This run uses the ASAP7 PDK with modified .lib files. The gates' delay, capacitance and power values were changed, so the results differ from those of the original ASAP7. The other PDK files (.lef, .gds, wire RC) are unchanged.

**config.mk**
```make
export PLATFORM = asap7
export DESIGN_NAME = ifetch_unit_flat
export DESIGN_NICKNAME = d
export VERILOG_FILES = /design/src/rtl/ifetch_pkg.sv /design/src/rtl/ifetch_if.sv /design/src/rtl/ifetch_fifo.sv /design/src/rtl/ifetch_unit.sv /design/src/flat_wrapper.sv
export SDC_FILE = /design/constraint.sdc
export NUM_CORES = 1
export LEC_CHECK = 0
export BC_NLDM_LIB_FILES = /design/modified/asap7sc7p5t_AO_RVT_FF_nldm_211120.lib /design/modified/asap7sc7p5t_INVBUF_RVT_FF_nldm_220122.lib /design/modified/asap7sc7p5t_OA_RVT_FF_nldm_211120.lib /design/modified/asap7sc7p5t_SIMPLE_RVT_FF_nldm_211120.lib /design/modified/asap7sc7p5t_SEQ_RVT_FF_nldm_220123.lib
export BUFFER_PORTS_ARGS = -buffer_cell BUFx2_ASAP7_75t_R
export CORE_AREA = 1 1 15.8 16
export CORNER = BC
export CTS_CLUSTER_DIAMETER = 25
export DETAILED_ROUTE_END_ITERATION = 12
export DIE_AREA = 0 0 16.8 17
export PLACE_DENSITY_LB_ADDON = 0.2
export SYNTH_ARGS = -nofsm -noshare
export SYNTH_HDL_FRONTEND = slang
export SYNTH_SLANG_ARGS = --single-unit
```
**constraint.sdc**
```tcl
# times in ps, capacitances in fF
create_clock -name clk -period 300 [get_ports clk]
set_input_delay 60 -clock clk [delete_from_list [all_inputs] [get_ports clk]]
set_output_delay 60 -clock clk [all_outputs]
set_load 1 [all_outputs]
```
**src/rtl/ifetch_pkg.sv**
```systemverilog
// Shared fetch-front-end constants and FSM state encoding.
package ifetch_pkg;
  localparam int          IF_ADDR_W    = 16;
  localparam int          IF_INSTR_W   = 16;
  localparam logic [15:0] IF_RESET_VEC = 16'h0000;

  typedef enum logic [1:0] {
    ST_RUN  = 2'd0,
    ST_WAIT = 2'd1,
    ST_KILL = 2'd2
  } state_e;
endpackage

```
**src/rtl/ifetch_if.sv**
```systemverilog
// Instruction-memory read port and decode hand-off port of the fetch unit.
interface ifetch_imem_if
  import ifetch_pkg::*;
#(
  parameter int ADDR_W  = IF_ADDR_W,
  parameter int INSTR_W = IF_INSTR_W
) ();
  logic               imem_re;
  logic [ADDR_W-1:0]  imem_addr;
  logic               imem_vld;
  logic [INSTR_W-1:0] imem_rdata;

  modport master (output imem_re, imem_addr, input imem_vld, imem_rdata);
  modport slave  (input imem_re, imem_addr, output imem_vld, imem_rdata);
endinterface

interface ifetch_dec_if
  import ifetch_pkg::*;
#(
  parameter int ADDR_W  = IF_ADDR_W,
  parameter int INSTR_W = IF_INSTR_W
) ();
  logic               instr_vld;
  logic               instr_rdy;
  logic [INSTR_W-1:0] instr;
  logic [ADDR_W-1:0]  instr_pc;

  modport master (output instr_vld, instr, instr_pc, input instr_rdy);
  modport slave  (input instr_vld, instr, instr_pc, output instr_rdy);
endinterface

```
**src/rtl/ifetch_fifo.sv**
```systemverilog
// DEPTH-entry circular buffer of {pc, instr}; flush empties it in one cycle.
module ifetch_fifo #(
  parameter int DEPTH = 4,
  parameter int W     = 32
) (
  input  logic                       clk,
  input  logic                       rst_n,
  input  logic                       flush,
  input  logic                       push,
  input  logic                       pop,
  input  logic [W-1:0]               wdata,
  output logic [W-1:0]               rdata,
  output logic [$clog2(DEPTH+1)-1:0] count,
  output logic                       empty
);
  localparam int PTR_W = $clog2(DEPTH);
  localparam int CNT_W = $clog2(DEPTH+1);

  logic [PTR_W-1:0]          rd_ptr_q, rd_ptr_d, wr_ptr_q, wr_ptr_d;
  logic [CNT_W-1:0]          count_q, count_d;
  logic [DEPTH-1:0][W-1:0]   mem_q, mem_d;

  // Explicit wrap so non-power-of-two depths work.
  function automatic logic [PTR_W-1:0] nxt(input logic [PTR_W-1:0] p);
    return (p == PTR_W'(DEPTH-1)) ? '0 : p + PTR_W'(1);
  endfunction

  always_comb begin
    rd_ptr_d = rd_ptr_q;
    wr_ptr_d = wr_ptr_q;
    count_d  = count_q;
    mem_d    = mem_q;
    if (flush) begin
      rd_ptr_d = '0;
      wr_ptr_d = '0;
      count_d  = '0;
    end else begin
      if (push) begin
        mem_d[wr_ptr_q] = wdata;
        wr_ptr_d        = nxt(wr_ptr_q);
      end
      if (pop) rd_ptr_d = nxt(rd_ptr_q);
      case ({push, pop})
        2'b10:   count_d = count_q + CNT_W'(1);
        2'b01:   count_d = count_q - CNT_W'(1);
        default: count_d = count_q;
      endcase
    end
  end

  always_ff @(posedge clk) begin
    if (!rst_n) begin
      rd_ptr_q <= '0;
      wr_ptr_q <= '0;
      count_q  <= '0;
    end else begin
      rd_ptr_q <= rd_ptr_d;
      wr_ptr_q <= wr_ptr_d;
      count_q  <= count_d;
    end
  end

  always_ff @(posedge clk) mem_q <= mem_d;

  assign rdata = mem_q[rd_ptr_q];
  assign count = count_q;
  assign empty = (count_q == '0);
endmodule

```
**src/rtl/ifetch_unit.sv**
```systemverilog
// Fetch PC, single-outstanding read FSM with kill, queue to decode, redirect and halt.
// IFETCH_BYPASS_EN: forward a response straight to decode when the queue is empty.
module ifetch_unit
  import ifetch_pkg::*;
#(
  parameter int                ADDR_W    = IF_ADDR_W,
  parameter int                INSTR_W   = IF_INSTR_W,
  parameter int                DEPTH     = 4,
  parameter logic [ADDR_W-1:0] RESET_VEC = ADDR_W'(IF_RESET_VEC)
) (
  input  logic                clk,
  input  logic                rst_n,
  ifetch_imem_if.master       imem,
  ifetch_dec_if.master        dec,
  input  logic                redir,
  input  logic [ADDR_W-1:0]   redir_addr,
  input  logic                hlt,
  output logic                halted
);
  localparam int CNT_W = $clog2(DEPTH+1);
  localparam int ENT_W = ADDR_W + INSTR_W;

  state_e            state_q, state_d;
  logic [ADDR_W-1:0] fetch_pc_q, fetch_pc_d, pend_pc_q, pend_pc_d;
  logic              issue, resp, push, pop, byp, empty;
  logic [CNT_W-1:0]  count;
  logic [CNT_W:0]    occ;
  logic [ENT_W-1:0]  head;

  assign resp = (state_q == ST_WAIT) && imem.imem_vld;
  // Queue slots already promised: stored entries plus the read in flight.
  assign occ  = {1'b0, count} + {{CNT_W{1'b0}}, (state_q == ST_WAIT)};
  assign issue = rst_n && ((state_q == ST_RUN) || resp) && !hlt && !redir
                 && (occ < (CNT_W+1)'(DEPTH));

`ifdef IFETCH_BYPASS_EN
  assign byp = rst_n && resp && empty && !redir;
`else
  assign byp = 1'b0;
`endif

  assign dec.instr_vld = rst_n && (byp || !empty);
  assign dec.instr     = byp ? imem.imem_rdata : head[INSTR_W-1:0];
  assign dec.instr_pc  = byp ? pend_pc_q : head[ENT_W-1:INSTR_W];
  assign push = resp && !redir && !(byp && dec.instr_rdy);
  assign pop  = dec.instr_vld && dec.instr_rdy && !byp;

  assign imem.imem_re   = issue;
  assign imem.imem_addr = fetch_pc_q;
  assign halted         = hlt && (state_q == ST_RUN);

  ifetch_fifo #(.DEPTH(DEPTH), .W(ENT_W)) u_fifo (
    .clk   (clk),
    .rst_n (rst_n),
    .flush (redir),
    .push  (push),
    .pop   (pop),
    .wdata ({pend_pc_q, imem.imem_rdata}),
    .rdata (head),
    .count (count),
    .empty (empty)
  );

  always_comb begin
    state_d    = state_q;
    fetch_pc_d = fetch_pc_q;
    pend_pc_d  = pend_pc_q;
    if (redir) begin
      fetch_pc_d = redir_addr;
      case (state_q)
        ST_WAIT, ST_KILL: state_d = imem.imem_vld ? ST_RUN : ST_KILL;
        default:          state_d = ST_RUN;
      endcase
    end else begin
      case (state_q)
        ST_RUN:  if (issue) state_d = ST_WAIT;
        ST_WAIT: if (imem.imem_vld) state_d = issue ? ST_WAIT : ST_RUN;
        ST_KILL: if (imem.imem_vld) state_d = ST_RUN;
        default: state_d = ST_RUN;
      endcase
      if (issue) begin
        pend_pc_d  = fetch_pc_q;
        fetch_pc_d = fetch_pc_q + ADDR_W'(1);
      end
    end
  end

  always_ff @(posedge clk) begin
    if (!rst_n) begin
      state_q    <= ST_RUN;
      fetch_pc_q <= RESET_VEC;
      pend_pc_q  <= '0;
    end else begin
      state_q    <= state_d;
      fetch_pc_q <= fetch_pc_d;
      pend_pc_q  <= pend_pc_d;
    end
  end
endmodule

```
**src/flat_wrapper.sv**
```systemverilog
// flat-port wrapper written by rule: the top's interface ports become plain ports
module ifetch_unit_flat import ifetch_pkg::*;
#(
  parameter int                ADDR_W    = IF_ADDR_W,
  parameter int                INSTR_W   = IF_INSTR_W,
  parameter int                DEPTH     = 4,
  parameter logic [ADDR_W-1:0] RESET_VEC = ADDR_W'(IF_RESET_VEC)
)
  (clk, rst_n, redir, redir_addr, hlt, halted, imem_imem_re, imem_imem_addr, imem_imem_vld, imem_imem_rdata, dec_instr_vld, dec_instr, dec_instr_pc, dec_instr_rdy);
  ifetch_imem_if #(.ADDR_W(ADDR_W), .INSTR_W(INSTR_W)) imem_i ();
  ifetch_dec_if #(.ADDR_W(ADDR_W), .INSTR_W(INSTR_W)) dec_i ();
  input  logic clk;
  input  logic rst_n;
  input  logic redir;
  input  logic [ADDR_W-1:0] redir_addr;
  input  logic hlt;
  output logic halted;
  output wire logic [$bits(imem_i.imem_re)-1:0] imem_imem_re;
  output wire logic [$bits(imem_i.imem_addr)-1:0] imem_imem_addr;
  input wire logic [$bits(imem_i.imem_vld)-1:0] imem_imem_vld;
  input wire logic [$bits(imem_i.imem_rdata)-1:0] imem_imem_rdata;
  output wire logic [$bits(dec_i.instr_vld)-1:0] dec_instr_vld;
  output wire logic [$bits(dec_i.instr)-1:0] dec_instr;
  output wire logic [$bits(dec_i.instr_pc)-1:0] dec_instr_pc;
  input wire logic [$bits(dec_i.instr_rdy)-1:0] dec_instr_rdy;
  assign imem_imem_re = imem_i.imem_re;
  assign imem_imem_addr = imem_i.imem_addr;
  assign imem_i.imem_vld = imem_imem_vld;
  assign imem_i.imem_rdata = imem_imem_rdata;
  assign dec_instr_vld = dec_i.instr_vld;
  assign dec_instr = dec_i.instr;
  assign dec_instr_pc = dec_i.instr_pc;
  assign dec_i.instr_rdy = dec_instr_rdy;
  ifetch_unit #(.ADDR_W(ADDR_W), .INSTR_W(INSTR_W), .DEPTH(DEPTH), .RESET_VEC(RESET_VEC)) u_core (.clk(clk), .rst_n(rst_n), .imem(imem_i), .dec(dec_i), .redir(redir), .redir_addr(redir_addr), .hlt(hlt), .halted(halted));
endmodule
```
**asap7_excerpts/config.mk**
```make
# From asap7/config.mk (excerpt)
# The design's config.mk overrides what is set with ?=.
export DONT_USE_CELLS          = *x1p*_ASAP7* *xp*_ASAP7*
export DONT_USE_CELLS          += SDF* ICG*
export IO_PLACER_H             ?= M4
export IO_PLACER_V             ?= M5
export PLACE_DENSITY ?= 0.60
export MIN_ROUTING_LAYER       ?= M2
export MIN_CLK_ROUTING_LAYER   ?= M4
export MAX_ROUTING_LAYER       ?= M7
```
**asap7_excerpts/tech.lef**
```lef
# From asap7/lef/asap7_tech_1x_201209.lef (excerpt)
LAYER M2
  TYPE ROUTING ;
  DIRECTION HORIZONTAL ;
  WIDTH 0.018 ;
  PITCH 0.045 0.036 ;
END M2
LAYER M3
  TYPE ROUTING ;
  DIRECTION VERTICAL ;
  PITCH 0.036 ;
  WIDTH 0.018 ;
END M3
LAYER M4
  TYPE ROUTING ;
  DIRECTION HORIZONTAL ;
  PITCH 0.048 ;
  WIDTH 0.024 ;
END M4
LAYER M5
  TYPE ROUTING ;
  DIRECTION VERTICAL ;
  PITCH 0.048 ;
  WIDTH 0.024 ;
END M5
LAYER M6
  TYPE ROUTING ;
  DIRECTION HORIZONTAL ;
  PITCH 0.064 ;
  WIDTH 0.032 ;
END M6
LAYER M7
  TYPE ROUTING ;
  DIRECTION VERTICAL ;
  PITCH 0.064 ;
  WIDTH 0.032 ;
  TYPE ROUTING ;
  DIRECTION VERTICAL ;
END M7
# From asap7/lef/asap7sc7p5t_28_R_1x_220121a.lef (excerpt)
SITE asap7sc7p5t
  CLASS CORE ;
  SIZE 0.054 BY 0.270 ;
END asap7sc7p5t
```
**asap7_excerpts/setRC.tcl**
```tcl
# From asap7/setRC.tcl (excerpt)
# Resistance in kohm and capacitance in fF, per um of wire. Final timing uses extracted values instead.
set_layer_rc -layer M2 -resistance 4.62311E-02 -capacitance 1.84542E-01
set_layer_rc -layer M3 -resistance 3.63251E-02 -capacitance 1.53955E-01
set_layer_rc -layer M4 -resistance 2.03083E-02 -capacitance 1.89434E-01
set_layer_rc -layer M5 -resistance 1.93005E-02 -capacitance 1.71593E-01
set_layer_rc -layer M6 -resistance 1.18619E-02 -capacitance 1.76146E-01
set_layer_rc -layer M7 -resistance 1.25311E-02 -capacitance 1.47030E-01
set_wire_rc -signal -resistance 3.23151E-02 -capacitance 1.73323E-01
set_wire_rc -clock -resistance 5.13971E-02 -capacitance 1.44549E-01
```
**asap7_excerpts/modified/cells.lib**
```liberty
/* Modified .lib (not the original ASAP7 values) */
/* Excerpt of the modified library that the flow read. Cells: for some kinds of gate, the type with
   the most instances after synthesis of the first run. Some cells of the worst setup path after
   layout of the first run are included. Delay tables are given for some arcs of that path, cut to
   the rows and columns near its slews and loads. Of an arc's conditions, only those that set its
   delay on the path are kept. Further tables are examples, with their first few index points only.
   All files have the units and conditions of the first. Everything else is left out. */
/* /design/modified/asap7sc7p5t_AO_RVT_FF_nldm_211120.lib (modified) */
library (asap7sc7p5t_AO_RVT_FF_nldm_211120) {
  delay_model : table_lookup;
  capacitive_load_unit (1,ff);
  leakage_power_unit : "1pW";
  time_unit : "1ps";
  voltage_unit : "1V";
  nom_voltage : 0.77;
  lu_table_template (delay_template_7x7_x1) {
    variable_1 : input_net_transition;
    variable_2 : total_output_net_capacitance;
  }
  power_lut_template (power_template_7x7_x1) {
    variable_1 : input_transition_time;
    variable_2 : total_output_net_capacitance;
  }
  cell (AO21x1_ASAP7_75t_R) {
    area : 0.08748;
    leakage_power () {
      value : 141.066;
    }
    pin (Y) {
      direction : output;
      function : "(A1 * A2) + (B)";
      timing () {
        related_pin : "B";
        timing_sense : positive_unate;
        timing_type : combinational;
        when : "(!A1 * A2)";
        cell_fall (delay_template_7x7_x1) {
          index_1 ("10, 20");
          index_2 ("0.72, 1.44");
          values ( \
            "21.5749, 24.5024", \
            "24.3737, 27.3302" \
          );
        }
      }
      internal_power () {
        related_pin : "B";
        when : "(!A1 * !A2)";
        rise_power (power_template_7x7_x1) {
          index_1 ("5, 10, 20");
          index_2 ("0.72, 1.44");
          values ( \
            "0.100896, 0.105643", \
            "0.0960514, 0.0999572", \
            "0.0932148, 0.0967553" \
          );
        }
      }
    }
    pin (A1) {
      direction : input;
      capacitance : 0.520807;
    }
    pin (A2) {
      direction : input;
      capacitance : 0.532705;
    }
    pin (B) {
      direction : input;
      capacitance : 0.532949;
    }
  }
}
/* /design/modified/asap7sc7p5t_INVBUF_RVT_FF_nldm_220122.lib (modified) */
library (asap7sc7p5t_INVBUF_RVT_FF_nldm_211120) {
  lu_table_template (delay_template_7x7_x1) {
    variable_1 : input_net_transition;
    variable_2 : total_output_net_capacitance;
  }
  cell (BUFx12f_ASAP7_75t_R) {
    area : 0.26244;
    pin (Y) {
      direction : output;
      function : "A";
      timing () {
        related_pin : "A";
        timing_sense : positive_unate;
        timing_type : combinational;
        cell_rise (delay_template_7x7_x1) {
          index_1 ("10, 20");
          index_2 ("5.76, 11.52, 23.04");
          values ( \
            "19.0048, 21.6579, 26.2512", \
            "22.563, 25.2466, 29.8594" \
          );
        }
      }
    }
    pin (A) {
      direction : input;
      capacitance : 2.62777;
    }
  }
  cell (BUFx2_ASAP7_75t_R) {
    area : 0.0729;
    leakage_power () {
      value : 123.51;
    }
    pin (Y) {
      direction : output;
      function : "A";
    }
    pin (A) {
      direction : input;
      capacitance : 0.582812;
    }
  }
  cell (INVx1_ASAP7_75t_R) {
    area : 0.04374;
    leakage_power () {
      value : 48.272;
    }
    pin (Y) {
      direction : output;
      function : "!A";
      timing () {
        related_pin : "A";
        timing_sense : negative_unate;
        timing_type : combinational;
        cell_rise (delay_template_7x7_x1) {
          index_1 ("5, 10");
          index_2 ("0.72, 1.44");
          values ( \
            "4.42733, 6.11076", \
            "5.68724, 7.54427" \
          );
        }
      }
    }
    pin (A) {
      direction : input;
      capacitance : 0.533298;
    }
  }
}
/* /design/modified/asap7sc7p5t_OA_RVT_FF_nldm_211120.lib (modified) */
library (asap7sc7p5t_OA_RVT_FF_nldm_211120) {
  lu_table_template (delay_template_7x7_x1) {
    variable_1 : input_net_transition;
    variable_2 : total_output_net_capacitance;
  }
  cell (OA211x2_ASAP7_75t_R) {
    area : 0.11664;
    leakage_power () {
      value : 138.436;
    }
    pin (Y) {
      direction : output;
      function : "(A1 * B * C) + (A2 * B * C)";
      timing () {
        related_pin : "B";
        timing_sense : positive_unate;
        timing_type : combinational;
        when : "(A1 * A2 * C)";
        cell_fall (delay_template_7x7_x1) {
          index_1 ("5, 10");
          index_2 ("1.44, 2.88, 5.76");
          values ( \
            "36.055, 40.1142, 46.5623", \
            "38.2878, 42.3424, 48.8053" \
          );
        }
      }
    }
    pin (A1) {
      direction : input;
      capacitance : 0.514108;
    }
    pin (A2) {
      direction : input;
      capacitance : 0.541898;
    }
    pin (B) {
      direction : input;
      capacitance : 0.415166;
    }
    pin (C) {
      direction : input;
      capacitance : 0.424898;
    }
  }
}
/* /design/modified/asap7sc7p5t_SIMPLE_RVT_FF_nldm_211120.lib (modified) */
library (asap7sc7p5t_SIMPLE_RVT_FF_nldm_250407) {
  lu_table_template (delay_template_7x7) {
    variable_1 : input_net_transition;
    variable_2 : total_output_net_capacitance;
  }
  power_lut_template (power_template_7x7) {
    variable_1 : input_transition_time;
    variable_2 : total_output_net_capacitance;
  }
  cell (AND2x2_ASAP7_75t_R) {
    area : 0.08748;
    cell_leakage_power : 95.959;
    leakage_power () {
      value : 95.959;
    }
    pin (Y) {
      direction : output;
      function : "(A * B)";
      timing () {
        related_pin : "A";
        timing_sense : positive_unate;
        timing_type : combinational;
        cell_rise (delay_template_7x7) {
          index_1 ("5, 10");
          index_2 ("1.44, 2.88, 5.76");
          values ( \
            "19.2043, 22.4927, 28.1651", \
            "20.4862, 23.7714, 29.4364" \
          );
        }
      }
    }
    pin (A) {
      direction : input;
      capacitance : 0.492008;
    }
    pin (B) {
      direction : input;
      capacitance : 0.502;
    }
  }
  cell (NAND2x1_ASAP7_75t_R) {
    area : 0.08748;
    cell_leakage_power : 77.4042;
    leakage_power () {
      value : 77.4042;
    }
    pin (Y) {
      direction : output;
      function : "(!A) + (!B)";
      internal_power () {
        related_pin : "B";
        rise_power (power_template_7x7) {
          index_1 ("5, 10, 20");
          index_2 ("0.72, 1.44");
          values ( \
            "0.212373, 0.232193", \
            "0.193697, 0.210893", \
            "0.187094, 0.197381" \
          );
        }
      }
    }
    pin (A) {
      direction : input;
      capacitance : 0.787655;
    }
    pin (B) {
      direction : input;
      capacitance : 0.788801;
    }
  }
  cell (NAND2x2_ASAP7_75t_R) {
    area : 0.1458;
    pin (Y) {
      direction : output;
      function : "(!A) + (!B)";
      timing () {
        related_pin : "B";
        timing_sense : negative_unate;
        timing_type : combinational;
        cell_fall (delay_template_7x7) {
          index_1 ("10, 20, 40");
          index_2 ("1.44, 2.88");
          values ( \
            "6.01995, 7.77836", \
            "7.28068, 9.60241", \
            "8.70691, 11.809" \
          );
        }
      }
    }
    pin (A) {
      direction : input;
      capacitance : 1.53234;
    }
    pin (B) {
      direction : input;
      capacitance : 1.62188;
    }
  }
  cell (NOR2x1_ASAP7_75t_R) {
    area : 0.08748;
    cell_leakage_power : 44.9554;
    leakage_power () {
      value : 44.9554;
    }
    pin (Y) {
      direction : output;
      function : "(!A * !B)";
      timing () {
        related_pin : "A";
        timing_sense : negative_unate;
        timing_type : combinational;
        cell_rise (delay_template_7x7) {
          index_1 ("5, 10, 20");
          index_2 ("0.72, 1.44");
          values ( \
            "9.88478, 12.6369", \
            "11.6603, 14.5002", \
            "13.9477, 17.3337" \
          );
        }
      }
    }
    pin (A) {
      direction : input;
      capacitance : 1.02407;
    }
    pin (B) {
      direction : input;
      capacitance : 1.03794;
    }
  }
  cell (OR3x1_ASAP7_75t_R) {
    area : 0.08748;
    cell_leakage_power : 127.412;
    leakage_power () {
      value : 127.412;
    }
    pin (Y) {
      direction : output;
      function : "(A) + (B) + (C)";
      timing () {
        related_pin : "A";
        timing_sense : positive_unate;
        timing_type : combinational;
        cell_rise (delay_template_7x7) {
          index_1 ("5, 10");
          index_2 ("0.72, 1.44");
          values ( \
            "12.8813, 15.5653", \
            "14.6959, 17.3833" \
          );
        }
      }
    }
    pin (A) {
      direction : input;
      capacitance : 0.483734;
    }
    pin (B) {
      direction : input;
      capacitance : 0.453758;
    }
    pin (C) {
      direction : input;
      capacitance : 0.478238;
    }
  }
  cell (XNOR2x2_ASAP7_75t_R) {
    area : 0.16038;
    cell_leakage_power : 248.528;
    leakage_power () {
      value : 248.528;
    }
    pin (Y) {
      direction : output;
      function : "(A * B) + (!A * !B)";
      timing () {
        related_pin : "A";
        timing_sense : non_unate;
        timing_type : combinational;
        cell_rise (delay_template_7x7) {
          index_1 ("5, 10");
          index_2 ("1.44, 2.88, 5.76");
          values ( \
            "18.2471, 20.2424, 23.8247", \
            "19.2638, 21.2639, 24.8426" \
          );
        }
      }
    }
    pin (A) {
      direction : input;
      capacitance : 1.03895;
    }
    pin (B) {
      direction : input;
      capacitance : 0.973766;
    }
  }
}
/* /design/modified/asap7sc7p5t_SEQ_RVT_FF_nldm_220123.lib (modified) */
library (asap7sc7p5t_SEQ_RVT_FF_nldm_220123) {
  lu_table_template (delay_template_7x7) {
    variable_1 : input_net_transition;
    variable_2 : total_output_net_capacitance;
  }
  power_lut_template (passive_power_template_7x1) {
    variable_1 : input_transition_time;
  }
  cell (DFFHQNx1_ASAP7_75t_R) {
    area : 0.2916;
    leakage_power () {
      value : 137.135;
    }
    pin (QN) {
      direction : output;
      function : "IQN";
    }
    pin (CLK) {
      direction : input;
      capacitance : 0.568991;
      internal_power () {
        when : "(!D * !QN)";
        fall_power (passive_power_template_7x1) {
          index_1 ("5, 10");
          values ( \
            "0.58395, 0.579237" \
          );
        }
      }
    }
    pin (D) {
      direction : input;
      capacitance : 0.677272;
    }
    ff (IQN,IQNN) {
      clocked_on : "CLK";
      next_state : "!D";
    }
  }
  cell (DFFHQNx3_ASAP7_75t_R) {
    area : 0.32076;
    pin (QN) {
      direction : output;
      function : "IQN";
      timing () {
        related_pin : "CLK";
        timing_sense : non_unate;
        timing_type : rising_edge;
        cell_rise (delay_template_7x7) {
          index_1 ("5, 10, 20");
          index_2 ("1.44, 2.88, 5.76");
          values ( \
            "57.8166, 61.8868, 68.4939", \
            "59.8645, 63.9437, 70.5573", \
            "63.2691, 67.3348, 73.9397" \
          );
        }
      }
    }
    pin (CLK) {
      direction : input;
      capacitance : 0.56917;
    }
    pin (D) {
      direction : input;
      capacitance : 0.677589;
    }
    ff (IQN,IQNN) {
      clocked_on : "CLK";
      next_state : "!D";
    }
  }
}
```
# results with the modified .lib
---- Use of the excerpt's cells after synthesis of the first run ----
instances and area
  cell                           count  area of all instances (µm²)
  DFFHQNx1                       169    49.280
  AO21x1                         141    12.335
  INVx1                          93     4.068
  NAND2x1                        85     7.436
  AND2x2                         77     6.736
  NOR2x1                         75     6.561
  OA211x2                        49     5.715
  BUFx2                          45     3.280
  OR3x1                          12     1.050
  XNOR2x2                        6      0.962
  BUFx12f                        2      0.525
  types not in the excerpt (20)  161    17.481
  total                          915    115.430

---- Slew, load and delay along the final worst setup path of the first run ----
Extracted parasitics: loads include the wires, and delays are computed at the effective capacitance, not at the whole load.
start of the path
  path type ............................... reg2out
  clock arrival at the launching flip-flop .. 91.2 ps
arc by arc
  cell      arc        transitions   wire delay to the input (ps)  input transition (ps)  output load (fF)  arc delay (ps)
  DFFHQNx3  CLK to QN  rise to rise  0.0                           17.9                   2.24              64.8
  BUFx6f    A to Y     rise to rise  0.2                           24.1                   6.63              25.7
  BUFx6f    A to Y     rise to rise  0.7                           15.4                   7.13              23.0
  BUFx12f   A to Y     rise to rise  1.3                           16.5                   8.58              22.0
  NAND2x2   B to Y     rise to fall  0.9                           13.8                   0.46              5.2
  OA211x2   B to Y     fall to fall  0.0                           6.9                    0.71              34.8
  AO21x1    B to Y     fall to fall  0.1                           14.2                   1.37              25.3
  BUFx3     A to Y     fall to fall  0.2                           15.7                   1.21              21.8
at the end point
  arrival time ............................ 317.3 ps
  required time ........................... 240.0 ps
  path slack .............................. -77.3 ps

# results with the modified .lib
==> summary.txt, run 1 <==
Cells and area
  • Layout fillers: 1191
  • Share of cells above drive strength 1: between 30% and 40%
  • Most common cell after layout, fill and taps aside: DFFHQNx1
  • # nets final: 1063
  • Antenna diodes: 0
  • Final Cell Area: around 130 µm²
  • Area growth, synth to finish: 14.1%
  • Commonest non-fill, non-tap cells in the layout: DFFHQNx1 (168), AO21x1 (140), BUFx2 (95), INVx1 (92), NAND2x1 (82)

Timing
  • Fin. Hold Viols: 0
  • Measured slew at the worst slew-check pin: approximately 120 ps
  • Final Skew: 6.90 ps
  • Worst Setup Slack, final: -77.3 ps
  • Max Freq: 2.65 GHz
  • Total Negative Setup Slacks: -2291 ps
  • Tmin final: around 380 ps
  • Final Max Slew Viols: 0
  • Final setup viols: 33
  • Final period utilization: 126%
  • Final hold slack: approximately 4.4 ps
  • RSZ-0062 raised after global routing: yes
  • Max_slew headroom: between 60% and 70%

Clock tree
  • Clock Latency Late Sink: ~93 ps
  • H-Tree Depth: 4
  • Root Driver: BUFx4
  • CTS Buffer Depth: 2
  • CTS tree: built
  • CTS clk-pin slew, worst paths: 19 ps
  • CTS Buf Count: 17
  • CTS sink cnt: 169

Floorplan
  • IO Pins: ~90
  • Core footprint: 219 µm²
  • Die X: between 15 and 20 µm
  • Row Count: 55
  • Die Height: ~17 µm
  • Die area: 286 µm²
  • Initial Util: between 50% and 60%

Setup path
  • Worst Setup End Kind: output port
  • Crit path arrival time: 317 ps
  • Critical path type: reg2out
  • CP Launch Type: flip-flop
  • Reg2Reg Depth: 5
  • Worst R2R Start: u_core.state_q[1]
  • WP data required: 240 ps
  • Crit. Startpoint: u_core.u_fifo.rd_ptr_q[0]
  • Crit Path Max Fanout: 7

Synth
  • Synth Flop Type: DFFHQNx1
  • #FFs+latches synth: 169
  • FFs w/ async S/R, synth: 0%
  • Synth cell types: 31
  • YS warnings: 1
  • Post-synth top area cell: DFFHQNx1
  • Synth Instances: slightly above 900
  • Area contributors post-synth: DFFHQNx1 (43%), AO21x1 (11%), NAND2x1 (6.4%), AND2x2 (5.8%), NOR2x1 (5.7%)
  • Avg Inst Size Synth: 0.126 µm²
  • Seq/Total Area, Yosys: approximately 43%
  • Syn_nets: 953
  • Synthesized area: roughly 120 µm²
  • Top-area cell type share of the netlist area: between 40% and 50%

Global route
  • Total track usage: a little under a tenth
  • GRT overflow: 0
  • First-pass GRT wire length: roughly 3400 µm
  • Vias in the first global route: ~7300
  • Largest net degree at the start of global routing: a little under 50

Power and ir drop
  • Total power: between 1500 and 2000 µW
  • Power density over the cells: between 10000 and 15000 nW/µm²
  • Worst vdd ir: 6.19 mV
  • Leak Pwr: roughly 0.12 µW

Routing
  • Post-route DRC: 0
  • Pre-antenna DRT Iters: 4
  • Via count: 8000
  • Remaining antenna violation count after routing: 0
  • Routed wire length: 2190 µm
  • Iter 0 DRT Violations: 155
  • Drt wl/cell: about 1.9 µm
  • Avg Vias per Cell: roughly 7

Min path
  • Worst hold start: redir_addr[1]
  • Hold Path Stages: 3
  • Hold WC Path Type: in2reg

Placement
  • Final GP Congestion: 0.541
  • IO Port Bufs: 88
  • Placed Area: 122 µm²
  • Detailed Place HPWL: roughly 1400 µm

Flow run
  • Maxcap violations: 0

Status
  • Failing checks: negative setup slack
  • Outcome: finished with violations
## stage by stage
step,util [%],instances,setup WS (ps)
after CTS,59.3,1132,-71.5
final,60.2,1146,-77.3
after global placement,55.6,1071,17.2
after floorplan,-,915,26.8
after global routing,60.2,1146,-85.4
after detailed placement,55.6,1071,17.8
## what timing repair did
item                                    CTS  global route
gates resized for setup                  39            13
hold buffers                             21             3
hold endpoints to repair                 36             3
gates cloned                              4             5
endpoints found under the setup margin   33            34
setup buffers                             6             6
pin swaps                                 4            10
## report_power, final
part	leakage, µW	internal (µW)	switching (µW)	total, µW
Clock	0.00595	343	341	684
Combinational	0.0877	164	120	284
Sequential	0.0227	750	26.5	777
## state kept, by name (all words and copies together), names as in the netlist
name,cells
u_core.state_q,2
u_core.u_fifo.count,3
u_core.u_fifo.rd_ptr_q,2
u_core.pend_pc_q,16
u_core.u_fifo.mem_q,128
u_core.u_fifo.wr_ptr_q,2
u_core.imem.imem_addr,16
## worst max-delay path: stages (launching register included)
cell and delay [ps]:
DFFHQNx3 65, BUFx6f 26, BUFx6f 23, BUFx12f 22
NAND2x2 5, OA211x2 35, AO21x1 25, BUFx3 22
## cell usage after synthesis, drive strengths merged (12+ instances only)
| cell | n |
|---|---|
| AND2 | 77 |
| AND3 | 23 |
| OR3 | 12 |
| NOR2 | 75 |
| OA21 | 47 |
| INV | 94 |
| AOI21 | 34 |
| AO21 | 141 |
| BUF | 63 |
| OA211 | 49 |
| DFFHQN | 169 |
| NAND2 | 85 |
## layer usage
layer	GRT usage (%)	routed length, µm
M6	0	0
M5	2.32	56
M7	0	0
M2	22.8	940
M3	17.2	1000
M4	2.61	189
## area by class of cell
class                      count  area, µm²  area share, %
multi-input combinational    589       56.8           43.1
sequential                   169       49.3           37.4
timing repair buffer         153       13.5           10.3
inverter                      94       4.18           3.18
clock buffer                  23       3.94           2.99
tap                          110       3.21           2.44
clock inverter                 7      0.714          0.542
timing repair inverter         1     0.0437         0.0332
## cell families after synthesis
group	synth area share (%)
and+or+nand+nor	22.5
DFF	42.7
xor gates and xnor gates	0.834
buffers and inverters	8.41
AOI/OAI and AO/OA	25.6
## final timing paths
path,endpoint,slack (ps)
worst min register to register,u_core.u_fifo.mem_q[81],48
worst max register to register,u_core.u_fifo.mem_q[63],35
worst min-delay path,u_core.imem.imem_addr[1],4
worst max-delay path,dec_instr[7],-77
Note: power is estimated with default switching activity, not from simulation.
==> run 2, diff against run 1 <==
Settings changed: CORE_AREA 1 1 15.8 16 to 1 1 16 16.2, DIE_AREA 0 0 16.8 17 to 0 0 17 17.2, SYNTH_HIERARCHICAL set to 1, SYNTH_MINIMUM_KEEP_SIZE set to 0.
# results with the modified .lib
==> run 2 against run 1 <==
The run still ends with negative setup slack unresolved. Combinational power is 27% lower. Critical path depth is 3 lower. Die area is 2.4% higher. Sequential share of layout area is 0.29 points lower. Flip-flop and latch count stayed put. Power is 5.3% lower. Non-clock buffer count is 1 higher. Final area is 0.82% higher. Area after synthesis is 2.5% higher. Cell count is 1.9% higher. Worst setup slack better by 3.1 ps. Sequential power is 5.0% lower. Largest cell class unchanged.
==> summary.txt, run 2 <==
Status
  • Outcome: finished with violations
  • Failing checks: negative setup slack

Clock tree
  • H-Tree Depth: 4 (unchanged)
  • CTS Buffer Depth: 2 (unchanged)
  • Clock Latency Late Sink: 94 ps (about the same)
  • CTS clk-pin slew, worst paths: 21 ps (+2 ps)
  • CTS tree: built
  • CTS sink cnt: 169 (unchanged)
  • CTS Buf Count: 17 (unchanged)
  • Root Driver: BUFx4

Timing
  • Max_slew headroom: 69.8% (+6.0 points)
  • Tmin final: 374 ps (-3.06 ps)
  • Total Negative Setup Slacks: -2132 ps (+159 ps)
  • Final Max Slew Viols: 0 (unchanged)
  • Measured slew at the worst slew-check pin: 96.7 ps (-19.1 ps)
  • Worst Setup Slack, final: -74.3 ps (+3.06 ps)
  • Final setup viols: 33 (unchanged)
  • Fin. Hold Viols: 0 (unchanged)
  • Final hold slack: 4.64 ps (+0.228 ps)
  • RSZ-0062 raised after global routing: yes
  • Final period utilization: 125% (-1.0 points)
  • Final Skew: 5.86 ps (-1.04 ps)
  • Max Freq: 2.67 GHz (+0.82%)

Routing
  • Via count: 7772 (-2.9%)
  • Avg Vias per Cell: 6.65 (-4.7%)
  • Routed wire length: 2090 µm (-4.7%)
  • Remaining antenna violation count after routing: 0 (unchanged)
  • Post-route DRC: 0 (unchanged)
  • Drt wl/cell: 1.79 µm (-6.5%)
  • Pre-antenna DRT Iters: 4 (unchanged)
  • Iter 0 DRT Violations: 185 (+19%)

Global route
  • GRT overflow: 0 (unchanged)
  • Largest net degree at the start of global routing: 44 (-10%)
  • First-pass GRT wire length: 3390 µm (-1.3%)
  • Total track usage: 8.82% (-0.36 points)
  • Vias in the first global route: 7232 (-1.1%)

Synth
  • Synth cell types: 31 (unchanged)
  • Synth Instances: 932 (+1.9%)
  • Area contributors post-synth: DFFHQNx1 (42%), NOR2x1 (13%), AO21x2 (9.7%), AO21x1 (7.5%), OA211x2 (4.5%)
  • Post-synth top area cell: DFFHQNx1
  • Avg Inst Size Synth: 0.127 µm² (+0.64%)
  • Synthesized area: 118 µm² (+2.5%)
  • #FFs+latches synth: 169 (unchanged)
  • Syn_nets: 970 (+1.8%)
  • Synth Flop Type: DFFHQNx1
  • Seq/Total Area, Yosys: 41.6% (-1.0 points)
  • Top-area cell type share of the netlist area: 41.6% (-1.0 points)
  • FFs w/ async S/R, synth: 0% (unchanged)
  • Count leader, synth: NOR2x1
  • Top post-synthesis cells by count: NOR2x1 (170), DFFHQNx1 (169), INVx1 (117)
  • YS warnings: 34 (+33)

Floorplan
  • Initial Util: 52.3% (-0.41 points)
  • Die X: 17 µm (+1.2%)
  • Die Height: 17.2 µm (+1.2%)
  • IO Pins: 89 (unchanged)
  • Row Count: 56 (+1.8%)
  • Core footprint: 226 µm² (+3.3%)
  • Die area: 292 µm² (+2.4%)

Flow run
  • Maxcap violations: 0 (unchanged)

Cells and area
  • Commonest non-fill, non-tap cells in the layout: NOR2x1 (170), DFFHQNx1 (167), INVx1 (115), AO21x2 (112), AO21x1 (101)
  • Largest reg by FF count: u_core/u_fifo/mem_q
  • Area growth, synth to finish: 12.2%
  • Largest register FFs: 128 (unchanged)
  • # nets final: 1081 (+1.7%)
  • Share of cells above drive strength 1: 38.2% (+1.5 points)
  • Final Cell Area: 133 µm² (+0.82%)
  • Post-route core utilization: 58.7% (-1.5 points)
  • Layout fillers: 1253 (+5.2%)
  • Antenna diodes: 0 (unchanged)
  • Most common cell after layout, fill and taps aside: NOR2x1

Setup path
  • Critical path cell sequence: BUFx12f > OA211x2 > AO21x1 > BUFx3
  • Worst R2R Start: u_core/imem.imem_addr[1]
  • Crit path arrival time: 314 ps (-3 ps)
  • CP Launch Type: flip-flop
  • Worst Setup End Kind: output port
  • Peak per-stage delay on the critical path: 82 ps (+17 ps)
  • Critical path type: reg2out
  • Crit. Startpoint: u_core/u_fifo/rd_ptr_q[0]
  • Worst path slowest cell: DFFHQNx3
  • WP data required: 240 ps (about the same)
  • Crit Path Max Fanout: 43 (+36)

Min path
  • Hold WC Path Type: in2reg
  • Worst hold start: redir_addr[10]

Power and ir drop
  • Leak Pwr: 0.117 µW (+0.32%)
  • Worst vdd ir: 4.06 mV (-34%)
  • Power density over the cells: 12400 nW/µm² (-6.1%)

Placement
  • Final GP Congestion: 0.541 (about the same)
  • IO Port Bufs: 88 (unchanged)
  • Pre-CTS setup slack: 6.87 ps (-10.9 ps)
  • Detailed Place HPWL: 1380 µm (-0.35%)
  • Placed Area: 124 µm² (+1.8%)
[run 2: cell types whose count changed in the layout (fill, tap and decap cells not counted), moves of 4 or more]
cell	before	now
OR5x1	1	5
OR4x1	7	1
AO21x1	140	101
NOR2x1	75	170
AND4x2	0	4
OA21x2	47	22
BUFx6f	12	16
AND2x2	77	14
INVx1	92	115
NAND2x1	82	36
AOI21x1	34	1
AO21x2	1	112
[run 2: power by group]
part	leakage, µW	switching [µW]	internal [µW]	total [µW]
Sequential	0.0209	22.1	716	738
Combinational	0.0895	87.0	119	206
Clock	0.00636	354	354	708
[run 2: layout make-up]
class	count	area (µm²)	area share, %
Clock buffer	22	3.95	2.98
Clock inverter	10	1.63	1.23
Inverter	118	5.23	3.94
Multi-Input combinational cell	582	56.0	42.1
Sequential cell	169	49.3	37.1
Tap cell	112	3.27	2.46
Timing Repair Buffer	154	13.4	10.1
Timing Repair inverter	1	0.0583	0.0439
[run 2: final timing paths]
kind              slack, ps  depth (start not counted)                        end
hold / removal            5                          3  u_core/imem.imem_addr[10]
hold reg to reg          58                          2    u_core/u_fifo/mem_q[54]
setup reg to reg         22                          5  u_core/imem.imem_addr[13]
setup / recovery        -74                          4            dec_instr_pc[8]
[run 2: routing by layer]
layer,share of wire [%],wire length [µm],GRT usage [%]
M2,42,883,20.7
M5,2.2,46,2.20
M7,0,0,0
M3,49,1030,17.7
M6,0,0,0
M4,6.2,130,2.54
[run 2: cells by family (layout without fill, tap and decap cells)]
group           after synthesis  after routing  share of synthesized area, %
compound gates              304            304                          26.0
buf+inv                     181            305                          11.1
simple gates                273            273                          20.6
xor+xnor                      5              5                         0.678
flops                       169            169                          41.6
[run 2: worst max-delay path, delay by kind of cell, from the launching register on]
kind                   cells  cell delay [ps]
AO/OA/AOI/OAI              2               68
flip-flops                 1               82
buffers and inverters      2               59
[run 2: what timing repair did]
action	in CTS	in global routing
gates resized for setup	16	15
pin swaps	4	1
hold buffers	25	2
setup buffers	2	5
endpoints found under the hold margin	72	2
endpoints found under the setup margin	34	34
gates cloned	1	0
[run 2: through the flow]
step / cells / power, µW
global route: 1168 / 1700
CTS: 1161 / 1660
floorplan: 932 / 896
detailed placement: 1101 / 958
finish: 1168 / 1650
global placement: 1101 / 957
==> run 3, diff against run 2 <==
Settings changed: HOLD_SLACK_MARGIN set to 5.0.
Clock period 300 ps to 350 ps, I/O delays scaled along.
# results with the modified .lib
==> run 3 against run 2 <==
The flow still finishes with violations (negative setup slack). Clock-buffer cell count fell by 1. Die area stayed put. Worst setup slack better by 39 ps. Clock power decreased by 16%. Sequential power down 14%. Cell count shrank 1.4%. Final area down 0.64%. Critical path depth is 1 higher. First-iteration DRC count fell by 22%. Worst hold slack better by 5.7 ps. Highest routed layer unchanged.
==> summary.txt, run 3 (synthesis results as in run 2) <==
Status
  • Outcome: finished with violations
  • Failing checks: negative setup slack

Clock tree
  • CTS Buffer Depth: 2 (unchanged)
  • CTS sink cnt: 169 (unchanged)
  • CTS tree: built
  • Clock Latency Late Sink: 93 ps (about the same)
  • Root Driver: BUFx4
  • CTS Buf Count: 17 (unchanged)
  • H-Tree Depth: 4 (unchanged)
  • CTS clk-pin slew, worst paths: 19 ps (-2 ps)

Timing
  • Worst Setup Slack, final: -35.0 ps (+39.3 ps)
  • Final Skew: 5.64 ps (-0.223 ps)
  • Final setup viols: 32 (-3.0%)
  • Final hold slack: 10.4 ps (+5.71 ps)
  • Final Max Slew Viols: 0 (unchanged)
  • Final period utilization: 110%
  • Fin. Hold Viols: 0 (unchanged)
  • Measured slew at the worst slew-check pin: 93.8 ps (-2.94 ps)
  • RSZ-0062 raised after global routing: yes
  • Tmin final: around 380 ps
  • Max Freq: ~2.6 GHz
  • Max_slew headroom: 70.7% (+0.92 points)

Floorplan
  • Core footprint: 226 µm² (unchanged)
  • Row Count: 56 (unchanged)
  • IO Pins: 89 (unchanged)
  • Die X: 17 µm (unchanged)
  • Die Height: 17.2 µm (unchanged)
  • Initial Util: 52.3% (unchanged)
  • Die area: 292 µm² (unchanged)

Setup path
  • Crit path arrival time: 315 ps (about the same)
  • R2r setup slk: 63 ps (+40 ps)
  • Crit Path Max Fanout: 11 (-74%)
  • Worst Setup End Kind: output port
  • WP data required: 280 ps (+40 ps)
  • CP Launch Type: flip-flop
  • Critical path type: reg2out

Power and ir drop
  • Gate power share: 12.3% (-0.2 points)
  • Worst vdd ir: 3.91 mV (-3.6%)
  • Switch share: 28.1% (+0.084 points)
  • Clk network pwr share: 42.6% (-0.3 points)
  • Leak Pwr: 0.118 µW (+0.84%)
  • Int Pwr: 1010 µW (-15%)
  • Power density over the cells: 10600 nW/µm² (-15%)
  • Reg power frac: 45.1% (+0.4 points)
  • Psw: 395 µW (-15%)

Min path
  • Hold WC Path Type: in2reg

Cells and area
  • Share of cells above drive strength 1: 37.5% (-0.66 points)
  • Largest register FFs: 128 (unchanged)
  • Area growth, synth to finish: 11.5%
  • Antenna diodes: 0 (unchanged)
  • # nets final: 1065 (-1.5%)
  • Largest reg by FF count: u_core/u_fifo/mem_q
  • Most common cell after layout, fill and taps aside: NOR2x1
  • Commonest non-fill, non-tap cells in the layout: NOR2x1 (170), DFFHQNx1 (167), INVx1 (115), AO21x2 (112), AO21x1 (101)

Global route
  • Total track usage: 8.56% (-0.26 points)
  • GRT overflow: 0 (unchanged)
  • Vias in the first global route: 7159 (-1.0%)
  • First-pass GRT wire length: 3300 µm (-2.8%)
  • Largest net degree at the start of global routing: 45 (+2.3%)

Routing
  • Routed wire length: 2120 µm (+1.6%)
  • Remaining antenna violation count after routing: 0 (unchanged)
  • Pre-antenna DRT Iters: 3 (-1)
  • Iter 0 DRT Violations: 145 (-22%)
  • Post-route DRC: 0 (unchanged)
  • Via count: 7734 (-0.49%)
  • Drt wl/cell: 1.84 µm (+3.0%)
  • Avg Vias per Cell: 6.71 (+0.89%)

Placement
  • Pre-CTS setup slack: 31.0 ps (+24.1 ps)
  • Final GP Congestion: 0.546 (+0.76%)
  • IO Port Bufs: 88 (unchanged)
  • Detailed Place HPWL: 1330 µm (-3.8%)

Flow run
  • Maxcap violations: 0 (unchanged)
## run 3: changes by cell type in the layout (fill, tap and decap cells not counted)
cell,before,now
BUFx2,96,87
NAND2x1,36,33
INVx3,2,5
INVx6,1,2
INVx5,4,2
NAND2x2,0,3
INVx4,1,0
BUFx12f,2,4
INVx2,3,2
BUFx3,40,33
BUFx6f,16,15
BUFx4f,5,4
## run 3: worst paths after layout
check	from	to	cells after the start
worst max-delay path	u_core/u_fifo/rd_ptr_q[0]	dec_instr[6]	5
worst min-delay path	redir_addr[15]	u_core/imem.imem_addr[15]	3
worst max register to register	u_core/state_q[0]	u_core/u_fifo/mem_q[111]	6
worst min register to register	u_core/pend_pc_q[7]	u_core/u_fifo/mem_q[55]	2
## run 3: worst max-delay path, stage by stage (launching register included)
cell	delay [ps]
DFFHQNx3	75
BUFx6f	34
BUFx6f	29
OA211x2	33
AO21x1	26
BUFx3	23
## run 3: cell type report
type / count / area (µm²)
well taps: 112 / 3.27
inverters: 118 / 5.22
clock buffers: 21 / 3.79
repair buffers: 139 / 12.5
flip-flops and latches: 169 / 49.3
fillers: 1240 / 94.2
multi-input cells: 582 / 56.1
clock inverters: 11 / 1.69
## run 3: layer usage
metal	up-vias	wire length, µm	track usage (%)
M7	-	0	0
M6	0	0	0
M5	0	43	2.21
M4	53	130	2.56
M3	277	1030	16.9
M2	4143	920	20.2
M1	3261	-	-
## run 3: through the flow
step | area [µm²] | utilization [%] | TNS (ps) | power [µW] | std cells
after CTS | 130 | 57.4 | -886 | 1410 | 1139
final | 132 | 58.3 | -887 | 1400 | 1152
after global routing | 132 | 58.3 | -1234 | 1440 | 1152
after floorplan | 118 | - | 0 | 768 | 932
after detailed placement | 122 | 54.1 | 0 | 819 | 1088
after global placement | 122 | 54.1 | 0 | 818 | 1088
## run 3: timing repair
action / in CTS / in global routing
gates cloned: 0 / 5
hold buffers: 17 / 3
setup buffers: 2 / 5
gates resized for setup: 21 / 28
setup endpoints to repair: 33 / 33
pin swaps: 0 / 2
endpoints found under the hold margin: 65 / 3
## run 3: power groups by stage
stage                     sequential, µW  clock [µW]  combinational [µW]
after floorplan                      654           0                 114
after global placement               656           0                 162
after detailed placement             656           0                 163
after CTS                            633         604                 171
after global routing                 634         627                 183
final                                633         598                 172
